### src/rtl/argon_sequencer.sv
// Fetch/decode/execute control FSM for the Argon datapath: fetches 24-bit words over req/ack
// and drives every datapath control for exactly one EXEC cycle per instruction.
module argon_sequencer #(
    parameter int          PC_WIDTH = 16,
    parameter int unsigned RESET_PC = 0
) (
    input  logic                i_clk,
    input  logic                i_reset,
    input  logic                i_run,
    output logic                o_imem_req,
    output logic [PC_WIDTH-1:0] o_imem_addr,
    input  logic                i_imem_ack,
    input  logic [23:0]         i_imem_data,
    input  logic                i_flag_zero,
    output logic                o_write_en,
    output logic [3:0]          o_selectA,
    output logic [3:0]          o_selectB,
    output logic [3:0]          o_selectW,
    output logic [3:0]          o_alu_op,
    output logic                o_use_immediate,
    output logic                o_write_to_regfile,
    output logic [15:0]         o_imm,
    output logic                o_halt,
    output logic                o_illegal,
    output logic [2:0]          o_dbg_state
);

    // imem handshake: o_imem_req rises with o_imem_addr and both hold until the cycle
    // i_imem_ack is high (ack may arrive in the first req cycle); the word is taken on that edge.
    typedef enum logic [2:0] {
        S_IDLE      = 3'd0,
        S_FETCH     = 3'd1,
        S_FETCH_IMM = 3'd2,
        S_EXEC      = 3'd3,
        S_HALTED    = 3'd4
    } state_t;

    localparam logic [3:0] C_NOP    = 4'h0;
    localparam logic [3:0] C_ALU_RR = 4'h1;
    localparam logic [3:0] C_ALU_RI = 4'h2;
    localparam logic [3:0] C_LDI    = 4'h3;
    localparam logic [3:0] C_JMP    = 4'h4;
    localparam logic [3:0] C_JZ     = 4'h5;
    localparam logic [3:0] C_HALT   = 4'hF;

    state_t              state, state_next;
    logic [PC_WIDTH-1:0] pc;
    logic [23:0]         ir;
    logic [15:0]         imm_q;
    logic                z_q;

    logic [3:0]          ir_class;
    logic [3:0]          fetch_class;
    logic                fetch_needs_imm;
    logic [PC_WIDTH-1:0] jump_target;

    assign ir_class        = ir[23:20];
    assign fetch_class     = i_imem_data[23:20];
    assign fetch_needs_imm = (fetch_class == C_ALU_RI) || (fetch_class == C_LDI) ||
                             (fetch_class == C_JMP)    || (fetch_class == C_JZ);
    assign jump_target     = PC_WIDTH'(imm_q);

    assign o_imem_addr = pc;
    assign o_imm       = imm_q;
    assign o_dbg_state = state;

    always_ff @(posedge i_clk or negedge i_reset) begin
        if (!i_reset) begin
            state <= S_IDLE;
            pc    <= PC_WIDTH'(RESET_PC);
            ir    <= '0;
            imm_q <= '0;
            z_q   <= 1'b0;
        end else begin
            state <= state_next;
            case (state)
                S_FETCH: begin
                    if (i_imem_ack) begin
                        ir <= i_imem_data;
                        pc <= pc + PC_WIDTH'(1);
                    end
                end
                S_FETCH_IMM: begin
                    if (i_imem_ack) begin
                        imm_q <= i_imem_data[15:0];
                        pc    <= pc + PC_WIDTH'(1);
                    end
                end
                S_EXEC: begin
                    case (ir_class)
                        C_ALU_RR, C_ALU_RI: z_q <= i_flag_zero;
                        C_JMP:              pc  <= jump_target;
                        C_JZ:               if (z_q) pc <= jump_target;
                        default: ;
                    endcase
                end
                default: ;
            endcase
        end
    end

    // Controls are decoded from IR only in EXEC, so everything else reads as 0 and halted.
    always_comb begin
        state_next         = state;
        o_imem_req         = 1'b0;
        o_write_en         = 1'b0;
        o_selectA          = 4'd0;
        o_selectB          = 4'd0;
        o_selectW          = 4'd0;
        o_alu_op           = 4'd0;
        o_use_immediate    = 1'b0;
        o_write_to_regfile = 1'b0;
        o_halt             = 1'b1;
        o_illegal          = 1'b0;
        case (state)
            S_IDLE: begin
                if (i_run) state_next = S_FETCH;
            end
            S_FETCH: begin
                o_imem_req = 1'b1;
                if (i_imem_ack) state_next = fetch_needs_imm ? S_FETCH_IMM : S_EXEC;
            end
            S_FETCH_IMM: begin
                o_imem_req = 1'b1;
                if (i_imem_ack) state_next = S_EXEC;
            end
            S_EXEC: begin
                o_halt     = 1'b0;
                state_next = S_FETCH;
                case (ir_class)
                    C_ALU_RR, C_ALU_RI: begin
                        o_selectA       = ir[11:8];
                        o_selectB       = ir[7:4];
                        o_selectW       = ir[15:12];
                        o_alu_op        = ir[19:16];
                        o_use_immediate = (ir_class == C_ALU_RI);
                        o_write_en      = 1'b1;
                    end
                    C_LDI: begin
                        o_selectW          = ir[15:12];
                        o_write_to_regfile = 1'b1;
                        o_write_en         = 1'b1;
                    end
                    C_NOP, C_JMP, C_JZ: ;
                    C_HALT:  state_next = S_HALTED;
                    default: o_illegal  = 1'b1;
                endcase
            end
            S_HALTED: ;
            default:  state_next = S_IDLE;
        endcase
    end

endmodule

### config.mk
export PLATFORM = ihp-sg13g2
export DESIGN_NAME = argon_sequencer
export DESIGN_NICKNAME = d
export VERILOG_FILES = /design/src/rtl/argon_sequencer.sv
export SDC_FILE = /design/constraint.sdc
export NUM_CORES = 1
export LEC_CHECK = 0
export BUFFER_PORTS_ARGS = -buffer_cell sg13g2_buf_2
export CAP_MARGIN = 40
export CORE_MARGIN = 20
export CORE_UTILIZATION = 53
export DETAILED_ROUTE_END_ITERATION = 16
export PLACE_DENSITY = 0.82
export SLEW_MARGIN = 20
export SYNTH_ARGS = -nofsm -noshare
export SYNTH_HDL_FRONTEND = slang
export SYNTH_SLANG_ARGS = --single-unit
### constraint.sdc
create_clock -name i_clk -period 1.6 [get_ports i_clk]
set_clock_uncertainty 0.1 [all_clocks]
set_input_delay 0.24 -clock i_clk [delete_from_list [all_inputs] [get_ports i_clk]]
set_output_delay 0.24 -clock i_clk [all_outputs]
set_load 0.05 [all_outputs]
# == Word-level counts from Yosys, hierarchy flattened ==
# Cells that the tools add are included.
# totals
memories,0
out_inout_bits,57
latchBits,0
mem_bits_rw,0
input_bits,29
rom_bits,0
word_cells,70
reg_bits,60
# op_classes
mux,28
bitwise,1
n_reduce_logical,15
n_lt_le_gt_ge,0
shifts,0
multipliers,0
n_div,0
eq_ne,20
n_addsub,1
# ops
cell,n
$pmux 16 s2,2
$mux 16,2
$mux 4,8
$add 16x1->16 const B,1
$eq 4x2->1 const B,4
$eq 4x3->1 const B,4
$pmux 3 s5,1
$mux 3,4
$mux 1,11
$reduce_and 4->1,2
$reduce_or 7->1,1
$eq 3x2->1 const B,2
$ne 2x2->1 const B,3
$reduce_and 2->1,3
$eq 4x1->1 const B,1
$eq 4x4->1 const B,1
$logic_not 4->1,1
$reduce_or 2->1,2
$eq 3x1->1 const B,1
$eq 3x3->1 const B,1
$logic_not 3->1,1
$logic_or 1x1->1,3
$ne 3x1->1 const B,1
$ne 3x3->1 const B,1
4 further kinds,4

# == Longest topological paths before layout ==
# Gate-level depths: netlist (run 1).
# logic_depth
ltp_word,7
ltp_mapped,7
depth_no_buf,6

# == Worst setup path after synthesis (run 1) ==
# OpenSTA, ideal clock, no wires.
# synth_timing
kind,register to output
start,"register state[0], in the netlist o_dbg_state[0]"
end,output port o_selectW[0]
setup_slack_ns,-0.533
t_arrival_ns,1.793
t_required_ns,1.260
stages_incl_launch_ff,6
n_path_buf,0
path_cell_list,dfrbpq_1 > nor2b_2 > nand2_1 > nor3_2 > nor2b_1 > and2_1
# synth_between
elab_chain_cells,2
# synth_lines
item,line_no,text
start: declaration,46,"state_t state, state_next;"
start signal: assignment,75,state <= state_next;
$eq 3x2->1,115,case (state)
$mux 4,115,
end: declaration,18,"output logic [3:0] o_selectW,"
# No other way between the ends.

# == Worst setup path in the final report (run 1) ==
# layout_timing
start,"register state[0], in the netlist o_dbg_state[0]"
end,output port o_selectA[0]
# layout_between
elab_chain_cells,2
# layout_lines
item,line_no,text
$eq 3x2->1,115,
$mux 4,115,
end: declaration,16,"output logic [3:0] o_selectA,"
# No other way between the ends.

==> impl_metrics.py, run 1 <==
metrics = {
    "global_route": {
        "grt_pass1_wl_um": 15600,
        "overflow": 0,
        "grt_pass1_vias": 2344,
        "antenna_found_initial": 0,
        "grt_util_all_layers_pct": 7.28,
        "grt_max_degree": 9,
    },
    "critical_path": {
        "cp_max_fo": 8,
        "required_ps": 1260,
        "critical_path.startpoint": "o_dbg_state[0]$_DFFE_PN0P_",
        "endpoint_kind": "output pin",
        "worst_setup_path_start_kind": "register",
        "arrival_ps": 1220,
        "reg2reg_from": "o_dbg_state[0]$_DFFE_PN0P_",
        "path_class": "reg2out",
    },
    "synthesis": {
        "syn_area_per_cell_um2": 19.5,
        "yosysSeqAreaShare_pct": 55.1,
        "ys_warn_count": 1,
        "synthCells": 256,
        "synth_ff_type": "dfrbpq_1",
        "synth_seq_cells": 56,
        "syn_nets": 285,
        "synth_cell_types": 32,
        "syn_area_um2": 4980,
    },
    "min_path": {
        "min_path_type": "in2reg",
        "hp-start": "i_imem_data[1]",
    },
    "timing": {
        "post-route-min-period_ps": 1560,
        "max_freq_mhz": 641,
        "timing.final.ws_setup_ps": 39.9,
        "fin_hold_ws_ps": 100,
        "relSlewSlack_pct": 89.0,
        "drv_fanout": 0,
        "worst_slew_pin_slew_ps": 277,
        "final-setup-viol-count": 0,
        "period_share_pct": 97.5,
        "finalMaxSlewViolations": 0,
        "hold_viol_final": 0,
        "rsz0062_at_grt": "yes",
    },
    "final_layout": {
        "area_growth_pct": 27.7,
        "final_common_cell": "buf_2",
        "final_util_pct": 72.7,
        "seq_area_um2": 2750,
        "final_area_um2": 6360,
        "multiInputGateArea_um2": 2070,
        "n_antenna_cell": 0,
        "mostFrequentLayoutCells": "buf_2 (70), dfrbpq_1 (53), mux2_1 (37)",
        "fin_nets": 404,
        "num-fill-cells": 382,
        "drive_above_1_share_pct": 32.4,
    },
    "clock_tree": {
        "worstSkewPairLatency_ps": 230,
        "max-clock-path-buffers": 2,
        "cts_hold_buf": 0,
        "cts_tree": "done",
        "path_clk_slew_ps": 50,
        "clockRootBuffer": "buf_4",
        "ctsHtreeMaxLevel": 3,
        "cts_inserted_buffers": 9,
        "cts.sinks": 56,
    },
    "place": {
        "hpwl_um": 8130,
        "port_buffers": 85,
        "dpl_cell_area_um2": 5890,
        "place_worst_setup_slack_ps": 101,
        "routabilityCongestion": 0.566,
    },
    "die": {
        "fp-row-count": 24,
        "coreArea_um2": 8750,
        "die_h_um": 137,
        "pin_count": 86,
        "die_x_um": 137,
        "start_util_pct": 56.9,
        "taps": 0,
        "die-area_um2": 18800,
    },
    "flow_run": {
        "drv_cap": 0,
    },
    "status": {
        "status": "finished clean",
    },
    "route": {
        "drc": 0,
        "viasPerCell": 5.91,
        "drtPass1Iterations": 4,
        "drtIter0Drc": 120,
        "antenna_left": 0,
        "wirelength_um": 10400,
        "wl_per_cell_um": 27.3,
        "via_count": 2244,
    },
    "power_and_ir_drop": {
        "p_sw_mw": 2.41,
        "power_frac_clock_pct": 8.3,
        "switching_share_pct": 36.6,
        "p_per_area_nw_per_um2": 1030,
        "combPwrFrac_pct": 42.7,
        "power_leakage_nw": 202,
        "seqPwrFrac_pct": 49.0,
        "peakVddDrop_uv": 7230,
        "intPower_mw": 4.17,
    },
}
-- cells in the mapped netlist (all sizes together) (4+ instances only) --
cell	number	share of area, %
o21ai	25	4.6
dfrbpq	56	55
nand3	10	1.8
a22oi	7	1.5
nand4	7	1.5
nand2	15	2.2
and2	20	3.6
inv	9	1.0
buf	13	3.0
nor3	4	1.0
a21oi	24	4.5
mux2	37	13
nor2	6	0.95
-- area by class of cell --
| class | instances | share of cell area, % |
|---|---|---|
| sequential | 56 | 43.2 |
| multi-input combinational | 178 | 32.6 |
| timing repair buffer | 121 | 20.6 |
| clock buffer | 16 | 2.85 |
| inverter | 9 | 0.799 |
-- power by group through the flow --
| stage | combinational, mW | clock (mW) | sequential, mW |
|---|---|---|---|
| finish | 2.81 | 0.544 | 3.22 |
| global route | 3.01 | 0.602 | 3.29 |
| CTS | 2.73 | 0.557 | 3.22 |
| detailed placement | 2.69 | 0 | 3.24 |
| global placement | 2.62 | 0 | 3.23 |
| floorplan | 1.31 | 0 | 3.79 |
-- registers in the layout (all words and copies together), names as in the netlist --
register / flops
ir: 20
o_imm: 16
o_imem_addr: 16
o_dbg_state: 3
z_q: 1
-- cell families after synthesis --
| logic type | share of synthesized area, % |
|---|---|
| XOR/XNOR | 0.874 |
| buffers and inverters | 3.97 |
| flip-flops | 55.1 |
| multiplexers | 13.5 |
| AND/OR/NAND/NOR | 15.3 |
| AO/OA/AOI/OAI | 11.3 |
-- per-stage QoR --
step           power [mW]  setup TNS [ps]  cells
2_1_floorplan        5.10            -195    256
3_3_place_gp         5.85               0    358
3_5_place_dp         5.93               0    358
4_1_cts              6.51               0    379
5_1_grt              6.90            -214    380
6_report             6.57               0    380
-- worst paths after layout --
check	end	slack, ps	cells past startpoint
setup / recovery	o_selectA[0]	40	7
setup reg to reg	ir[18]$_DFFE_PN0P_	230	5
max in group asynchronous	o_imem_addr[6]$_DFFE_PN0P_	840	3
hold / removal	o_imm[1]$_DFFE_PN0P_	100	2
min in group asynchronous	ir[12]$_DFFE_PN0P_	130	1
hold reg to reg	o_imem_addr[13]$_DFFE_PN0P_	210	2
-- repair_timing --
| item | 4_1_cts | 5_1_grt |
|---|---|---|
| setup buffers | 5 | 1 |
| resized for setup | 10 | 26 |
| pin swaps | 2 | 5 |
| setup endpoints to repair | 16 | 21 |
-- critical path, stage by stage (launching register included) --
cell	delay, ps
dfrbpq_2	210
nor2b_2	130
nand2_2	80
nor3_2	110
and2_2	160
buf_8	90
and2_1	110
buf_8	100
-- layer usage --
metal   share of wire [%]  GRT usage (%)  wire (um)  vias up
Metal2                 54           17.8       5590     1011
Metal5                  0              0          0        -
Metal3                 45           12.0       4650       31
Metal4                1.2              0        126        0
Metal1                  -              -          -     1202
(Power assumes the default switching activity.)
==> run 2: changes to the inputs <==
Settings changed: PLACE_DENSITY 0.82 to default, PLACE_DENSITY_LB_ADDON from default to 0.15.
==> run 2 against run 1 <==
Compared with the run above:
- via count is 1.9% higher
- routed wire length is 0.70% lower
- flip-flop and latch count stayed put
- sequential share of layout area is 0.47 points higher
- register-to-register slack worse by 110 ps
- non-clock buffer count is 9 higher
- die area stayed put
- critical path type unchanged
- largest cell class unchanged
==> impl_metrics.py, run 2 (same netlist as run 1, synthesis figures left out) <==
metrics = {
    "clock_tree": {
        "clockRootBuffer": "buf_4",
        "max-clock-path-buffers": 2,
        "cts_tree": "done",
        "path_clk_slew_ps": 50,
        "cts.sinks": 56,
        "cts_inserted_buffers": 9,
        "ctsHtreeMaxLevel": 3,
        "worstSkewPairLatency_ps": 230,
    },
    "critical_path": {
        "worst_setup_path_start_kind": "register",
        "cp_max_fo": 5,
        "endpoint_kind": "output pin",
        "path_class": "reg2out",
        "r2r_slack_ps": 120,
        "required_ps": 1260,
        "arrival_ps": 1190,
    },
    "die": {
        "pin_count": 86,
        "die-area_um2": 18800,
        "die_x_um": 137,
        "taps": 0,
        "start_util_pct": 56.9,
        "coreArea_um2": 8750,
        "fp-row-count": 24,
        "die_h_um": 137,
    },
    "global_route": {
        "overflow": 0,
        "grt-busiest-layer": "Metal2",
        "grt_pass1_vias": 2386,
        "antenna_found_initial": 0,
        "grt_max_degree": 9,
        "grt_pass1_wl_um": 15800,
        "metal3_usage_pct": 11.9,
        "grt_util_all_layers_pct": 7.40,
        "metal2_usage_pct": 18.5,
        "grtUsagemetal4_pct": 0,
    },
    "min_path": {
        "min_path_type": "in2reg",
    },
    "route": {
        "via_count": 2287,
        "wl_per_cell_um": 26.5,
        "antenna_left": 0,
        "wirelength_um": 10300,
        "drtPass1Iterations": 5,
        "drc": 0,
        "drtIter0Drc": 112,
        "viasPerCell": 5.88,
    },
    "flow_run": {
        "drv_cap": 0,
    },
    "power_and_ir_drop": {
        "power_leakage_nw": 197,
        "p_sw_mw": 2.39,
        "combPwrFrac_pct": 42.2,
        "peakVddDrop_uv": 8410,
        "seqPwrFrac_pct": 49.3,
        "switching_share_pct": 36.7,
        "power_frac_clock_pct": 8.5,
        "p_per_area_nw_per_um2": 1040,
        "intPower_mw": 4.13,
    },
    "final_layout": {
        "final_common_cell": "buf_2",
        "mostFrequentLayoutCells": "buf_2 (79), dfrbpq_1 (53), buf_1 (45)",
        "drive_above_1_share_pct": 30.6,
        "final_util_pct": 71.9,
        "largest_reg_flops": 20,
        "n_antenna_cell": 0,
        "area_growth_pct": 26.3,
        "fin_nets": 413,
        "top_register": "ir",
    },
    "timing": {
        "post-route-min-period_ps": 1530,
        "max_freq_mhz": 654,
        "timing.final.ws_setup_ps": 70.5,
        "relSlewSlack_pct": 88.4,
        "hold_viol_final": 0,
        "finalMaxSlewViolations": 0,
        "final-setup-viol-count": 0,
        "period_share_pct": 95.6,
        "worst_slew_pin_slew_ps": 291,
        "drv_fanout": 0,
    },
    "place": {
        "routabilityCongestion": 0.538,
        "hpwl_um": 8050,
        "port_buffers": 85,
        "place_worst_setup_slack_ps": 138,
    },
    "status": {
        "status": "finished clean",
    },
}
==> run 2: final cells by class <==
class | instances | area [um^2]
Fill cell | 404 | 2460
Clock buffer | 16 | 181
Multi-Input combinational cell | 178 | 2060
Timing Repair Buffer | 130 | 1250
Inverter | 9 | 50.8
Sequential cell | 56 | 2750
==> run 2: power groups by stage <==
stage / logic (mW) / registers, mW / clock network [mW]
after detailed placement: 2.65 / 3.25 / 0
after floorplan: 1.31 / 3.79 / 0
after global placement: 2.61 / 3.24 / 0
final: 2.75 / 3.22 / 0.555
after CTS: 2.69 / 3.22 / 0.574
after global routing: 2.95 / 3.28 / 0.619
==> run 2: what timing repair did <==
| item | 4_1_cts | 5_1_grt |
|---|---|---|
| pin swaps | 2 | 3 |
| resized for setup | 9 | 12 |
| setup buffers | 4 | 8 |
| endpoints found under the setup margin | 16 | 13 |
| cloned | 0 | 0 |
| hold buffers | 0 | 0 |
==> run 2: routing by layer <==
metal / vias to the layer above / wire length, um
Metal5: - / 0
Metal4: 0 / 126
Metal3: 34 / 4630
Metal2: 1031 / 5550
Metal1: 1222 / -
==> run 2: metrics by stage <==
| step | TNS [ps] | instance area (um^2) | cells | total power [mW] | hold WS, ps |
|---|---|---|---|---|---|
| global route | -73.3 | 6290 | 389 | 6.85 | 70.0 |
| detailed placement | 0 | 5890 | 361 | 5.91 | 189 |
| floorplan | -195 | 5000 | 256 | 5.10 | 197 |
| global placement | 0 | 5890 | 361 | 5.85 | 185 |
| finish | 0 | 6290 | 389 | 6.52 | 94.5 |
| CTS | 0 | 6150 | 381 | 6.49 | 80.5 |
==> run 2: worst paths after layout <==
check                                       startpoint                          end  cells past startpoint
max                         o_dbg_state[0]$_DFFE_PN0P_                 o_selectB[0]                      7
max reg2reg                 o_dbg_state[1]$_DFFE_PN0P_  o_imem_addr[13]$_DFFE_PN0P_                     10
min                                     i_imem_data[3]         o_imm[3]$_DFFE_PN0P_                      2
min reg2reg                o_imem_addr[15]$_DFFE_PN0P_  o_imem_addr[15]$_DFFE_PN0P_                      2
min in group asynchronous                      i_reset        o_imm[14]$_DFFE_PN0P_                      1
max in group asynchronous                      i_reset   o_imem_addr[0]$_DFFE_PN0P_                      3
==> run 2: worst max-delay path: stages, from the launching register on <==
cell	delay (ps)
dfrbpq_2	190
nor2b_2	110
nand2_2	80
nor3_2	110
and2_2	160
buf_1	90
and2_1	90
buf_4	120
